### src/rtl/regfile_read_arbiter_pkg.sv
// Shared types and default widths for the register-file read arbiter.
package regfile_read_arbiter_pkg;

    localparam int unsigned DEF_BUS_WIDTH = 32;
    localparam int unsigned DEF_SEL       = 5;
    localparam int unsigned DEF_NREQ      = 4;
    localparam int unsigned DEF_PTR_W     = 2;

    typedef enum logic [1:0] {
        ST_IDLE = 2'd0,
        ST_READ = 2'd1,
        ST_RESP = 2'd2
    } state_e;

endpackage

### src/rtl/regfile_read_arbiter_rr_priority_picker.sv
// Circular first-set-bit search starting at ptr; combinational.
module rr_priority_picker #(
    parameter int unsigned NREQ  = 4,
    parameter int unsigned PTR_W = 2
) (
    input  logic [NREQ-1:0]  mask,
    input  logic [PTR_W-1:0] ptr,
    output logic             found,
    output logic [PTR_W-1:0] k
);

    localparam int unsigned IW = PTR_W + 1;

    always_comb begin : pick
        logic [IW-1:0] idx;
        idx   = '0;
        found = 1'b0;
        k     = '0;
        // ptr < NREQ, so one conditional subtract wraps the sum back into range
        for (int unsigned i = 0; i < NREQ; i++) begin
            idx = {1'b0, ptr} + IW'(i);
            if (idx >= IW'(NREQ)) begin
                idx = idx - IW'(NREQ);
            end
            if (!found && mask[idx[PTR_W-1:0]]) begin
                found = 1'b1;
                k     = idx[PTR_W-1:0];
            end
        end
    end

endmodule

### src/rtl/regfile_read_arbiter.sv
// Round-robin sequencer sharing one register-file read port among NREQ readers.
module regfile_read_arbiter
    import regfile_read_arbiter_pkg::*;
#(
    parameter int unsigned BUS_WIDTH = DEF_BUS_WIDTH,
    parameter int unsigned SEL       = DEF_SEL,
    parameter int unsigned NREQ      = DEF_NREQ,
    parameter int unsigned PTR_W     = DEF_PTR_W
) (
    input  logic                 Clk,
    input  logic                 Reset,
    input  logic [NREQ-1:0]      Req,
    input  logic [NREQ*SEL-1:0]  Addr,
    input  logic [BUS_WIDTH-1:0] MuxDout,
    output logic [SEL-1:0]       MuxSel,
    output logic [NREQ-1:0]      Ack,
    output logic [BUS_WIDTH-1:0] RdData,
    output logic                 Busy
);

    state_e               state_q, state_d;
    logic [PTR_W-1:0]     ptr_q, ptr_d;
    logic [PTR_W-1:0]     k_q, k_d;
    logic [SEL-1:0]       sel_d;
    logic [NREQ-1:0]      ack_d;
    logic [BUS_WIDTH-1:0] rd_data_d;
    logic                 busy_d;
    logic [NREQ-1:0]      cand;
    logic [NREQ-1:0]      k_onehot;
    logic                 found;
    logic [PTR_W-1:0]     pick;
    logic [SEL-1:0]       addr_arr [NREQ];

    for (genvar gi = 0; gi < NREQ; gi++) begin : g_addr
        assign addr_arr[gi] = Addr[gi*SEL +: SEL];
    end

    assign k_onehot = NREQ'(1) << k_q;

    // The requester just acknowledged may not win again in its own Ack cycle
    always_comb begin
        cand = Req;
        if (state_q == ST_RESP) begin
            cand = Req & ~k_onehot;
        end
    end

    rr_priority_picker #(
        .NREQ  (NREQ),
        .PTR_W (PTR_W)
    ) u_picker (
        .mask  (cand),
        .ptr   (ptr_q),
        .found (found),
        .k     (pick)
    );

    // State register
    always_ff @(posedge Clk) begin
        if (Reset) begin
            state_q <= ST_IDLE;
        end else begin
            state_q <= state_d;
        end
    end

    // Next-state logic
    always_comb begin
        state_d = state_q;
        case (state_q)
            ST_IDLE: if (found) state_d = ST_READ;
            ST_READ: state_d = ST_RESP;
            ST_RESP: state_d = found ? ST_READ : ST_IDLE;
            default: state_d = ST_IDLE;
        endcase
    end

    // Next values of the registered outputs and bookkeeping
    always_comb begin
        ptr_d     = ptr_q;
        k_d       = k_q;
        sel_d     = MuxSel;
        ack_d     = '0;
        rd_data_d = RdData;
        if ((state_q == ST_IDLE || state_q == ST_RESP) && found) begin
            k_d   = pick;
            sel_d = addr_arr[pick];
            ptr_d = (pick == PTR_W'(NREQ - 1)) ? '0 : pick + PTR_W'(1);
        end
        if (state_q == ST_READ) begin
            rd_data_d = MuxDout;
            ack_d     = k_onehot;
        end
        busy_d = (state_d != ST_IDLE);
    end

    always_ff @(posedge Clk) begin
        if (Reset) begin
            ptr_q  <= '0;
            k_q    <= '0;
            MuxSel <= '0;
            Ack    <= '0;
            RdData <= '0;
            Busy   <= 1'b0;
        end else begin
            ptr_q  <= ptr_d;
            k_q    <= k_d;
            MuxSel <= sel_d;
            Ack    <= ack_d;
            RdData <= rd_data_d;
            Busy   <= busy_d;
        end
    end

endmodule

### config.mk
export PLATFORM = asap7
export DESIGN_NAME = regfile_read_arbiter
export DESIGN_NICKNAME = d
export VERILOG_FILES = /design/src/rtl/regfile_read_arbiter_pkg.sv /design/src/rtl/regfile_read_arbiter_rr_priority_picker.sv /design/src/rtl/regfile_read_arbiter.sv
export SDC_FILE = /design/constraint.sdc
export NUM_CORES = 1
export LEC_CHECK = 0
export ABC_AREA = 1
export CAP_MARGIN = 20
export CORE_UTILIZATION = 50
export CORNER = WC
export DETAILED_ROUTE_END_ITERATION = 12
export DONT_BUFFER_PORTS = 1
export GPL_ROUTABILITY_DRIVEN = 0
export PLACE_DENSITY = 0.68
export SYNTH_ARGS = -nofsm -noshare
export SYNTH_HDL_FRONTEND = slang
export SYNTH_SLANG_ARGS = --single-unit
### constraint.sdc
# times in ps, capacitances in fF
create_clock -name Clk -period 735 [get_ports Clk]
set_input_delay 73.5 -clock Clk [delete_from_list [all_inputs] [get_ports Clk]]
set_output_delay 73.5 -clock Clk [all_outputs]
set_load 1 [all_outputs]
======== After elaboration in Yosys (flattened, before gate mapping) ========
Cells that the tools add are included.
storage, ports and cells
  output and inout bits ................... 42
  input port bits ......................... 58
  bits in registers ....................... 48
  logic and storage cells ................. 71
cells by class
  multiplexer cells ....................... 28
  eq/ne operators ......................... 3
  $lt $le $gt $ge ......................... 9
  add/subtract/negate cells ............... 8
  reduce and logical (&&, ||, !) cells .... 11
  shift-type cells ........................ 1
  bitwise logic cells ..................... 4
operator list
  cell                                                                number
  2-to-1 mux 2 bit                                                    10
  greater-or-equal comparator 3 bit (second input constant)           4
  < comparator 2 x 3 -> 1 bit (second input constant)                 4
  binary-select mux 5 bit (select 2 bit)                              1
  2-to-1 mux 5 bit                                                    2
  2-to-1 mux 1 bit                                                    9
  binary-select mux 1 bit (select 2 bit)                              4
  subtractor 2 x 1 -> 2 bit (second input constant)                   4
  adder 2 x 2 -> 3 bit (second input constant)                        2
  one-hot mux 2 bit (3 select lines)                                  1
  bitwise AND 4 bit                                                   1
  equality test 2 bit (second input constant)                         2
  logical AND 1 bit                                                   4
  2-to-1 mux 4 bit                                                    1
  NOT 4 bit                                                           1
  left shift 1 x 2 -> 4 bit (first input constant)                    1
  adder 2 x 1 -> 3 bit (second input constant)                        1
  greater-or-equal comparator 2 x 3 -> 1 bit (second input constant)  1
  zero test 1 bit                                                     3
  NOT 2 -> 3 bit                                                      1
  adder 2 x 1 -> 2 bit (second input constant)                        1
  equality test 2 x 1 -> 1 bit (second input constant)                1
  zero test 2 bit                                                     1
  nonzero test 2 bit                                                  1
  other kinds (3)                                                     3

======== Longest topological paths before layout ========
Gate-level depths: netlist of the first run.
  word-level depth ........................ 20
  mapped depth ............................ 15
  gate-level depth less buffers ........... 14

======== Hierarchy ========
From an unflattened synthesis of the first run, not the netlist that was laid out.
second synthesis, totals
  cells, all modules ...................... 316
  area, all modules ....................... 40.372 um^2
modules (own cells, without submodules)
  module                cells an instance  area an instance (um^2)  sequential area each (um^2)  instances
  regfile_read_arbiter  259                34.555                   13.997                       1
  rr_priority_picker    57                 5.817                    0.000                        1

======== Worst setup path after synthesis of the first run ========
OpenSTA, ideal clock, no wires.
  path type ............................... flip-flop to flip-flop
  start ................................... register state_q[0]
  end ..................................... register ptr_q[0]
  data required time ...................... 727.1 ps
  data arrival time ....................... 539.4 ps
  period minus slack after synthesis ...... 547.4 ps
  library setup time ...................... 7.9 ps
  path slack .............................. 187.6 ps
  path buffers ............................ 1
  cell stages (with the launch flop) ...... 13
  cells stage by stage .................... DFFHQNx1 > INVx2 > NOR2x2 > NAND2x1 > AOI21x1 > NOR2x2 > NOR2x2 > OAI21x1 > OAI21x1 > NOR2x1 > INVx1 > OA211x2 > BUFx6f
on the way
  word-level cells in the longest chain between the ends .. 16
  elaborated cells between the ends (all ways) .. 30
  classes of those cells .................. add/sub: 1; eq/ne: 2; mux: 18; reduce/logical: 9
ends and longest elaborated chain
  element                                                             RTL line                                                RTL
  from (decl)                                                         regfile_read_arbiter.sv:21                              state_e state_q, state_d;
  from (signal assigned)                                              regfile_read_arbiter.sv:63                              state_q <= state_d;
  equality test 2 bit                                                 regfile_read_arbiter.sv:43, regfile_read_arbiter.sv:85
  2-to-1 mux 4 bit                                                    regfile_read_arbiter.sv:43                              if (state_q == ST_RESP) begin
  binary-select mux 1 bit (select 2 bit)                              regfile_read_arbiter_rr_priority_picker.sv:25           if (!found && mask[idx[PTR_W-1:0]]) begin
  2-to-1 mux 1 bit (implied by the code)                              regfile_read_arbiter_rr_priority_picker.sv:25
  2-to-1 mux 1 bit                                                    regfile_read_arbiter_rr_priority_picker.sv:25
  zero test 1 bit                                                     regfile_read_arbiter_rr_priority_picker.sv:25
  logical AND 1 bit                                                   regfile_read_arbiter_rr_priority_picker.sv:25
  2-to-1 mux 1 bit                                                    regfile_read_arbiter_rr_priority_picker.sv:25
  zero test 1 bit                                                     regfile_read_arbiter_rr_priority_picker.sv:25
  logical AND 1 bit                                                   regfile_read_arbiter_rr_priority_picker.sv:25
  2-to-1 mux 1 bit                                                    regfile_read_arbiter_rr_priority_picker.sv:25
  zero test 1 bit                                                     regfile_read_arbiter_rr_priority_picker.sv:25
  logical AND 1 bit                                                   regfile_read_arbiter_rr_priority_picker.sv:25
  2-to-1 mux 2 bit                                                    regfile_read_arbiter_rr_priority_picker.sv:25
  adder 2 x 1 -> 2 bit / equality test 2 bit (equally long branches)  regfile_read_arbiter.sv:88                              ptr_d = (pick == PTR_W'(NREQ - 1)) ? '0 : pick + PTR_W'(1);
  2-to-1 mux 2 bit                                                    regfile_read_arbiter.sv:88
  to (signal assigned)                                                regfile_read_arbiter.sv:106                             ptr_q <= ptr_d;
  to (decl)                                                           regfile_read_arbiter.sv:22                              logic [PTR_W-1:0] ptr_q, ptr_d;
Several ways; a longest one is shown, not always the timed one. The select of a mux whose other input is x is not followed.
A chain may end at the register's enable or synchronous reset.

======== Worst setup path in the final report of the first run ========
  start ................................... register k_q[0]
  end ..................................... register MuxSel[1]
on the way
  word-level cells in the longest chain between the ends .. 20
  elaborated cells between the ends (all ways) .. 31
  classes of those cells .................. shift: 1; mux: 20; bitwise: 3; reduce/logical: 7
ends and longest elaborated chain
  element                                              RTL line                                       RTL
  from (decl)                                          regfile_read_arbiter.sv:23                     logic [PTR_W-1:0] k_q, k_d;
  from (signal assigned)                               regfile_read_arbiter.sv:107                    k_q <= k_d;
  left shift 1 x 2 -> 4 bit (*)                        regfile_read_arbiter.sv:38                     assign k_onehot = NREQ'(1) << k_q;
  NOT 4 bit (*)                                        regfile_read_arbiter.sv:44                     cand = Req & ~k_onehot;
  bitwise AND 4 bit (*)                                regfile_read_arbiter.sv:44
  2-to-1 mux 4 bit (*)                                 regfile_read_arbiter.sv:43
  binary-select mux 1 bit (select 2 bit)               regfile_read_arbiter_rr_priority_picker.sv:25
  2-to-1 mux 1 bit (implied by the code)               regfile_read_arbiter_rr_priority_picker.sv:25
  2-to-1 mux 1 bit                                     regfile_read_arbiter_rr_priority_picker.sv:25
  zero test 1 bit                                      regfile_read_arbiter_rr_priority_picker.sv:25
  [3 not listed]                                       -
  logical AND 1 bit                                    regfile_read_arbiter_rr_priority_picker.sv:25
  2-to-1 mux 1 bit                                     regfile_read_arbiter_rr_priority_picker.sv:25
  zero test 1 bit                                      regfile_read_arbiter_rr_priority_picker.sv:25
  logical AND 1 bit                                    regfile_read_arbiter_rr_priority_picker.sv:25
  2-to-1 mux 2 bit                                     regfile_read_arbiter_rr_priority_picker.sv:25
  NOT 2 -> 3 bit (implied by the code)                 regfile_read_arbiter.sv:87                     sel_d = addr_arr[pick];
  binary-select mux 5 bit (select 2 bit)               regfile_read_arbiter.sv:87
  2-to-1 mux 5 bit (implied by the code) (2 in a row)  regfile_read_arbiter.sv:87
  to (signal assigned)                                 regfile_read_arbiter.sv:108                    MuxSel <= sel_d;
  to (decl)                                            regfile_read_arbiter.sv:15                     output logic [SEL-1:0] MuxSel,
Every way passes the cells marked *; elsewhere a longest branch is shown, timed or not. The select of a mux whose other input is x is not followed.

==> run_results.csv, run 1 <==
group,metric,value,unit
final_layout,final-seq-area,14.00,µm²
die,die_h,11.01,µm
worst_setup_path,slowest_stage,"DFFHQNx1",
logic_synthesis,synth_comb_area_leader,"compound AO/OA/AOI/OAI gates",
sta,rsz0062_at_grt,"no",
flow_run,max_cap_violations,0,
routing,wl_m3,329,µm
routing,num_vias,2682,
global_routing,grt_pass1_wl,1215,µm
worst_setup_path,setup.worst_path.class,"register to register",
final_layout,drive_gt1_frac,0.3950,
clock_tree,ctsHtreeMaxLevel,2,
worst_setup_path,cp-start-kind,"register",
routing,wl_m2,275,µm
sta,final.period_utilization,0.8238,
logic_synthesis,synth_area,40.58,µm²
final_layout,nets,419,
routing,dr_wl_m4,97,µm
logic_synthesis,synthCells,333,
logic_synthesis,synth_top_area_frac,0.3450,
routing,ant_nets,0,
die,io_pins,100,
sta,hold_viol,0,
global_routing,grt_pass1_vias,2625,
sta,min_period,605.5,ps
logic_synthesis,synth_fa_ha_area_frac,0,
routing,via_per_inst,6.266,
worst_setup_path,crit_path_cell_trace,"INVx3 > NOR2x1 > NAND2x1 > AOI21x1 > NOR2x2 > NOR2x2 > NAND2x1 > NOR2x1 > OAI21x1 > BUFx2 > AND2x4 > OAI21x1 > BUFx2 > OAI21x1",
final_layout,multiInputGateArea,21.71,µm²
place,pre_cts_ws,138.3,ps
routing,routedWlPerCell,1.734,µm
final_layout,n_antenna_cell,0,
logic_synthesis,yosysWarnings,1,
sta,worst_slack,129.5,ps
power_and_ir_drop,p_per_area,6426,nW/µm²
final_layout,layout_common_cells,"OA21x2, INVx1, DFFHQNx1",
logic_synthesis,avgSynthCellArea,0.1218,µm²
power_and_ir_drop,fin_total_pwr,0.2831,mW
final_layout,nFillCells,434,
clock_tree,clock_latency,84,ps
sta,finClkSkew,8.941,ps
global_routing,grt_max_degree,42,
logic_synthesis,synth_compound_area_frac,0.3295,
clock_tree,clkTransAtPathRegs,68,ps
logic_synthesis,synth_xor_area_frac,0.003953,
clock_tree,clock_path_buffers,2,
worst_setup_path,cp-end-kind,"register",
logic_synthesis,ys_types,24,
die,start_util,0.5080,
global_routing,grt-ovfl-total,0,
logic_synthesis,yosysTopAreaCell,"DFFHQNx1",
logic_synthesis,yosysSeqAreaShare,0.3450,
routing,drc,0,
worst_setup_path,cp_max_fo,12,
logic_synthesis,yosys.area_share.simple,0.2016,
place,placed_cells,384,
die,rows,33,
die,die_w,11.01,µm
die,coreArea,79.87,µm²
power_and_ir_drop,vdd.ir_drop.worst,1688,µV
sta,fmax,1.651,GHz
clock_tree,clock_sinks,48,
sta,finalMaxSlewViolations,0,
worst_setup_path,crit_top_cell,"OAI21x1",
worst_setup_path,cp_slowest_stage_delay,136,ps
outcome,status,"finished clean",
final_layout,final_area,44.05,µm²
logic_synthesis,ys_ff_latch,48,
logic_synthesis,synthesis.nets,391,
final_layout,instances_no_fill,428,
routing,wirelength,742,µm
place,dpl_cell_area,40.77,µm²
sta,setup_viol,0,
place,dp_hpwl,568.1,µm
clock_tree,clk_root_buffer_cell,"BUFx2",
routing,drt_iter0_markers,64,
sta,setup_tns,0,ps
logic_synthesis,yosys-top-cells-area,"DFFHQNx1, OA21x2, AOI21x1",
hold_path,hp-class,"input pin to register",
worst_setup_path,critPathTopFamily,"simple AND/OR/NAND/NOR gates",
sta,slew-limit-headroom,0.3350,
final_layout,final_common_cell,"OA21x2",
clock_tree,cts_tree,"done",
routing,firstDrtPassIters,2,
power_and_ir_drop,total_leakage_power,488.2,nW
die,die_area,121.2,µm²
worst_setup_path,critical_path_arrival,667,ps
place,io_buffer_count,0,
worst_setup_path,crit_buf_inv,3,
clock_tree,cts_resized,0,
final_layout,syn_to_final_growth,8.552,%
clock_tree,numCtsBuffers,5,
sta,tightest_slew,212.8,ps
global_routing,groute.usage.overall,0.07592,
worst_setup_path,worstPathRequired,796,ps
## where the power goes
part           leakage, nW  switching [mW]  internal, mW  total, mW
Sequential             133         0.00983        0.0817     0.0916
Combinational          346          0.0996        0.0631      0.163
Clock                 9.43          0.0196       0.00872     0.0284
## what timing repair did
item                       in CTS  in global routing
hold buffers                   33                  3
hold endpoints to repair       39                  2
setup endpoints to repair       0                  0
setup buffers                   0                  0
## cells by family (layout without fill, tap and decap cells)
kind of cell,after synthesis,after routing
compound gates,123,123
simple gates,81,81
buf+inv,80,109
flops,48,48
xor+xnor,1,1
## Yosys cell counts
cell,n
AND2x4,3
NAND2x2,2
INVx3,2
BUFx12,1
BUFx2,11
NOR2x2,10
AND3x1,9
BUFx6f,7
AOI211x1,1
INVx2,3
INVx1,55
XOR2x2,1
OAI21x1,21
NOR2x1,24
AOI221x1,1
OA21x2,65
NAND2x1,25
AND2x2,5
NAND3x1,3
DFFHQNx1,48
OA211x2,1
AO21x1,6
AOI21x1,28
INVx4,1
## path summary, 6_finish.rpt
check | slack [ps] | start | end | depth (start not counted)
max | 129 | k_q[0] | MuxSel[1] | 14
min | 10 | Addr[15] | MuxSel[0] | 3
max reg2reg | 129 | k_q[0] | MuxSel[1] | 14
min reg2reg | 97 | MuxSel[2] | MuxSel[2] | 2
## registers in the layout, summed over array words and instances, names as in the netlist
| register | flops |
|---|---|
| k_q | 2 |
| MuxSel | 5 |
| ptr_q | 2 |
| state_q | 2 |
| Busy | 1 |
| RdData | 32 |
| Ack | 4 |
## cell type report
type / count / share of cell area
clock inverter: 2 / 0.003972
inverter: 61 / 0.06455
timing repair buffer: 40 / 0.06620
sequential: 48 / 0.3178
tap: 66 / 0.04369
clock buffer: 6 / 0.01092
multi-input combinational: 205 / 0.4929
## layer usage
metal / global-route usage / share of wire
M6: 0 / 0
M7: 0 / 0
M2: 0.1640 / 0.37
M4: 0.03734 / 0.13
M5: 0.02713 / 0.054
M3: 0.1437 / 0.44
## worst register-to-register path: stages (launching register included)
cell and delay, ps:
DFFHQNx1 136, INVx3 31, NOR2x1 26, NAND2x1 37, AOI21x1 31, NOR2x2 28, NOR2x2 29, NAND2x1 23
NOR2x1 24, OAI21x1 29, BUFx2 82, AND2x4 52, OAI21x1 13, BUFx2 31, OAI21x1 11
## stage by stage
step / hold slack [ps] / util
floorplan: 90.64 / -
global placement: 66.44 / 0.5104
detailed placement: 66.60 / 0.5104
CTS: 2.583 / 0.5487
global route: 2.147 / 0.5515
finish: 9.931 / 0.5515
(Power assumes the default switching activity.)
==> run 2: changes to the inputs <==
Settings changed: PLACE_DENSITY 0.68 to 0.7.
Clock period 735 ps to 557 ps, I/O delays scaled along.
==> run_results.csv, run 2 (same netlist as run 1, synthesis figures left out) <==
group,metric,value,unit
power_and_ir_drop,p_per_area,8415,nW/µm²
worst_setup_path,cp_slowest_stage_delay,132,ps
power_and_ir_drop,total_leakage_power,580.7,nW
clock_tree,cts_tree,"done",
worst_setup_path,cp.depth,13,
routing,wirelength,831,µm
sta,worst_slack,22.93,ps
global_routing,grt_pass1_vias,3010,
sta,rsz0062_at_grt,"no",
final_layout,largest_register_ffs,32,
die,coreArea,79.87,µm²
sta,setup_viol,0,
power_and_ir_drop,clkPwrFrac,0.120,
sta,finalMaxSlewViolations,0,
final_layout,nFillCells,415,
routing,firstDrtPassIters,3,
global_routing,grt_pass1_wl,1397,µm
routing,num_vias,3031,
sta,min_period,534.1,ps
place,io_buffer_count,0,
hold_path,hp-class,"input pin to register",
die,die_area,121.2,µm²
routing,drc,0,
power_and_ir_drop,vdd.ir_drop.worst,3191,µV
power_and_ir_drop,switching_share,0.4301,
routing,via_per_inst,6.198,
die,start_util,0.5080,
sta,fmax,1.872,GHz
worst_setup_path,cp_max_fo,6,
clock_tree,numCtsBuffers,5,
routing,wl_m3,385,µm
routing,drt_iter0_markers,53,
place,pre_cts_ws,16.06,ps
power_and_ir_drop,p_sw,0.1776,mW
final_layout,final_common_cell,"BUFx2",
sta,setup_tns,0,ps
global_routing,groute.usage.overall,0.08716,
hold_path,holdPathStages,4,
worst_setup_path,slowest_stage,"DFFHQNx2",
worst_setup_path,reg2reg_depth,13,
sta,tightest_slew,221.5,ps
worst_setup_path,critical_path_arrival,596,ps
place,placed_cells,394,
power_and_ir_drop,fin_total_pwr,0.4130,mW
clock_tree,ctsHtreeMaxLevel,2,
place,dp_hpwl,588.9,µm
final_layout,drive_gt1_frac,0.4870,
routing,dr_wl_m4,86,µm
worst_setup_path,setup.worst_path.class,"register to register",
sta,final.period_utilization,0.9588,
final_layout,nets,480,
clock_tree,clkTransAtPathRegs,67,ps
sta,hold_viol,0,
worst_setup_path,worstPathRequired,619,ps
power_and_ir_drop,pwr-share-seq,0.282,
clock_tree,clock_path_buffers,2,
global_routing,grt_max_degree,42,
final_layout,instances_no_fill,489,
die,die_w,11.01,µm
final_layout,top_register,"RdData",
sta,finClkSkew,9.247,ps
routing,dr.max_layer_used,"M5",
place,dpl_cell_area,41.60,µm²
routing,wl_m2,308,µm
worst_setup_path,critPathTopFamily,"simple AND/OR/NAND/NOR gates",
clock_tree,clock_sinks,48,
final_layout,n_antenna_cell,0,
final_layout,reg_top3,"RdData: 32 flops, MuxSel: 5 flops, Ack: 4 flops",
final_layout,layout_common_cells,"BUFx2, OA21x2, INVx1",
sta,hold_ws,6.991,ps
die,rows,33,
worst_setup_path,crit_path_cell_trace,"BUFx2 > NAND2x1 > OAI21x1 > NAND2x1 > AOI21x1 > NOR2x2 > NOR2x1 > OAI21x1 > BUFx2 > NAND2x1 > AOI21x1 > NOR2x1 > AOI21x1",
worst_setup_path,cp-end-kind,"register",
die,io_pins,100,
clock_tree,clock_latency,82,ps
final_layout,syn_to_final_growth,20.95,%
power_and_ir_drop,p_int,0.2348,mW
flow_run,max_cap_violations,0,
final_layout,post-route-util,0.6145,
die,die_h,11.01,µm
sta,slew-limit-headroom,0.3078,
outcome,status,"finished clean",
routing,routedWlPerCell,1.699,µm
routing,ant_nets,0,
final_layout,final_area,49.08,µm²
clock_tree,clk_root_buffer_cell,"BUFx2",
worst_setup_path,crit_buf_inv,2,
power_and_ir_drop,p_comb_frac,0.598,
global_routing,grt-ovfl-total,0,
worst_setup_path,cp-start-kind,"register",
run 2: cell types whose count changed in the layout (fill, tap and decap cells not counted), sizes merged:
cell  change
BUF      +63
INV       -2
run 2: worst register-to-register path, delay by kind of cell (launching register included):
kind	cells	stage delay, ps
AO/OA/AOI/OAI	5	134
flip-flops	1	132
buffers and inverters	2	95
AND/OR/NAND/NOR	6	155
run 2: layout make-up:
| cell class | instances | area [µm²] | share of cell area |
|---|---|---|---|
| clock buffers | 8 | 0.9914 | 0.02020 |
| well taps | 66 | 1.925 | 0.03922 |
| flip-flops and latches | 48 | 14.01 | 0.2855 |
| repair buffers | 101 | 7.538 | 0.1536 |
| multi-input cells | 205 | 21.77 | 0.4436 |
| inverters | 61 | 2.843 | 0.05793 |
run 2: worst paths after layout:
check	from	to	slack, ps
worst min-delay path	Addr[7]	MuxSel[2]	7
worst max register to register	k_q[0]	MuxSel[2]	23
worst min register to register	MuxSel[2]	MuxSel[2]	98
worst max-delay path	k_q[0]	MuxSel[2]	23
run 2: power by group through the flow:
stage / clock network, mW / registers [mW] / logic (mW)
floorplan: 0 / 0.116 / 0.217
global route: 0.0528 / 0.117 / 0.260
global placement: 0 / 0.121 / 0.227
detailed placement: 0 / 0.121 / 0.228
CTS: 0.0508 / 0.117 / 0.242
finish: 0.0497 / 0.116 / 0.247
run 2: layer usage:
metal,vias to the layer above,track usage
M1,1235,-
M2,1565,0.1887
M3,181,0.1739
M4,50,0.02908
M5,0,0.03297
M6,0,0
M7,-,0
run 2: what timing repair did:
action | CTS | global route
hold endpoints to repair | 40 | 2
setup buffers | 0 | 2
setup endpoints to repair | 0 | 7
gates resized for setup | 0 | 2
hold buffers | 83 | 2
==> run 3: changes to the inputs <==
Settings changed: BUFFER_PORTS_ARGS set to -buffer_cell BUFx2_ASAP7_75t_R, CORE_UTILIZATION 50 to 49, CTS_BUF_LIST set to BUFx8_ASAP7_75t_R, DONT_BUFFER_PORTS 1 to unset, PLACE_DENSITY 0.7 to 0.8.
==> run_results.csv, run 3 (same netlist as run 1, synthesis figures left out) <==
group,metric,value,unit
clock_tree,cts_tree,"done",
sta,fmax,1.867,GHz
routing,drt_iter0_markers,66,
final_layout,drive_gt1_frac,0.5000,
die,die_h,11.10,µm
final_layout,final_common_cell,"BUFx2",
routing,firstDrtPassIters,4,
hold_path,hp-class,"input pin to register",
final_layout,top_register,"RdData",
clock_tree,clkTransAtPathRegs,27,ps
power_and_ir_drop,p_sw,0.1797,mW
power_and_ir_drop,p_int,0.2427,mW
power_and_ir_drop,vdd.ir_drop.worst,2135,µV
die,die_w,11.10,µm
final_layout,layout_common_cells,"BUFx2, OA21x2, INVx1",
final_layout,reg_top3,"RdData: 32 flops, MuxSel: 5 flops, Ack: 4 flops",
sta,final.period_utilization,0.9616,
routing,drc,0,
final_layout,nets,491,
routing,wirelength,806,µm
sta,tightest_slew,213.1,ps
power_and_ir_drop,switching_share,0.4248,
routing,wl_m2,317,µm
power_and_ir_drop,clkPwrFrac,0.131,
outcome,status,"finished clean",
final_layout,syn_to_final_growth,23.28,%
worst_setup_path,critical_path_arrival,585,ps
die,rows,33,
worst_setup_path,cp_max_fo,5,
clock_tree,clock_path_buffers,2,
global_routing,grt-ovfl-total,0,
worst_setup_path,cp-start-kind,"register",
clock_tree,numCtsBuffers,5,
global_routing,grt_pass1_wl,1338,µm
sta,finClkSkew,3.752,ps
worst_setup_path,worstPathRequired,607,ps
power_and_ir_drop,pwr-share-seq,0.283,
clock_tree,clk_root_buffer_cell,"BUFx8",
global_routing,grt_max_degree,42,
power_and_ir_drop,fin_total_pwr,0.4230,mW
flow_run,max_cap_violations,0,
routing,routedWlPerCell,1.612,µm
sta,rsz0062_at_grt,"yes",
routing,ant_nets,0,
place,io_buffer_count,99,
die,start_util,0.5020,
worst_setup_path,setup.worst_path.class,"register to register",
die,io_pins,100,
routing,dr_wl_m4,81,µm
clock_tree,ctsHtreeMaxLevel,2,
clock_tree,clock_latency,69,ps
global_routing,grt_pass1_vias,2968,
routing,wl_m3,363,µm
power_and_ir_drop,total_leakage_power,601.2,nW
power_and_ir_drop,p_per_area,8455,nW/µm²
sta,min_period,535.6,ps
place,dp_hpwl,651.9,µm
worst_setup_path,worstReg2RegStart,"state_q[0]",
sta,finalMaxSlewViolations,0,
clock_tree,clock_sinks,48,
die,coreArea,80.83,µm²
sta,slew-limit-headroom,0.3339,
final_layout,post-route-util,0.6189,
final_layout,n_antenna_cell,0,
die,die_area,123.2,µm²
worst_setup_path,cp-end-kind,"register",
final_layout,largest_register_ffs,32,
hold_path,min_from,"MuxDout[4]",
power_and_ir_drop,p_comb_frac,0.585,
sta,hold_viol,0,
worst_setup_path,startpoint,"state_q[0]",
clock_tree,hold_buffers,0,
sta,setup_viol,0,
routing,num_vias,3037,
global_routing,groute.usage.overall,0.08204,
routing,via_per_inst,6.074,
[run 3: changes by cell type in the layout (fill, tap and decap cells not counted), sizes merged]
cell and change:
INV +2, BUF +9
[run 3: worst max-delay path: stages, from the launching register on]
cell and delay, ps:
DFFHQNx1 105, INVx2 36, NOR2x2 31, NAND2x1 36, AOI21x1 30, NOR2x2 28, NOR2x2 29, NAND2x1 24
NOR2x1 25, OAI21x1 45, BUFx3 53, NOR2x2 19, NOR2x1 17, AOI21x1 16, OAI21x1 19
[run 3: power groups by stage]
stage,clock network [mW],registers (mW),logic [mW]
floorplan,0,0.116,0.217
global placement,0,0.122,0.240
detailed placement,0,0.122,0.242
CTS,0.0565,0.120,0.243
global route,0.0585,0.121,0.261
finish,0.0556,0.120,0.248
[run 3: layer usage]
layer,up-vias,share of wire,track usage
M7,-,0,0
M6,0,0,0
M5,0,0.055,0.03311
M4,51,0.10,0.03285
M3,174,0.45,0.1530
M2,1555,0.39,0.1834
M1,1257,-,-
[run 3: final cells by class]
| class | count | area [µm²] |
|---|---|---|
| fillers | 461 | 30.81 |
| clock buffers | 6 | 1.050 |
| multi-input cells | 205 | 21.77 |
| repair buffers | 112 | 8.281 |
| well taps | 66 | 1.925 |
| clock inverters | 2 | 0.1312 |
| flip-flops and latches | 48 | 14.03 |
| inverters | 61 | 2.843 |
[run 3: path summary, 6_finish.rpt]
kind         slack (ps)  cells past startpoint        end
max                  21                     14  MuxSel[1]
min                  21                      2  RdData[4]
max reg2reg          21                     14  MuxSel[1]
min reg2reg         101                      2  MuxSel[2]
[run 3: metrics by stage]
step                cell area [µm²]  cells  TNS, ps  hold slack (ps)  setup slack, ps
floorplan                     40.58    333        0            72.84            9.628
global placement              48.60    490        0            98.13            16.58
detailed placement            48.60    490        0            98.24            10.80
CTS                           49.78    498        0            20.81            13.22
global route                  50.02    500  -0.3437            18.36          -0.3437
finish                        50.02    500        0            20.80            21.37
[run 3: timing repair]
item / CTS / global route
setup endpoints to repair: 0 / 7
setup buffers: 0 / 1
resized for setup: 0 / 4
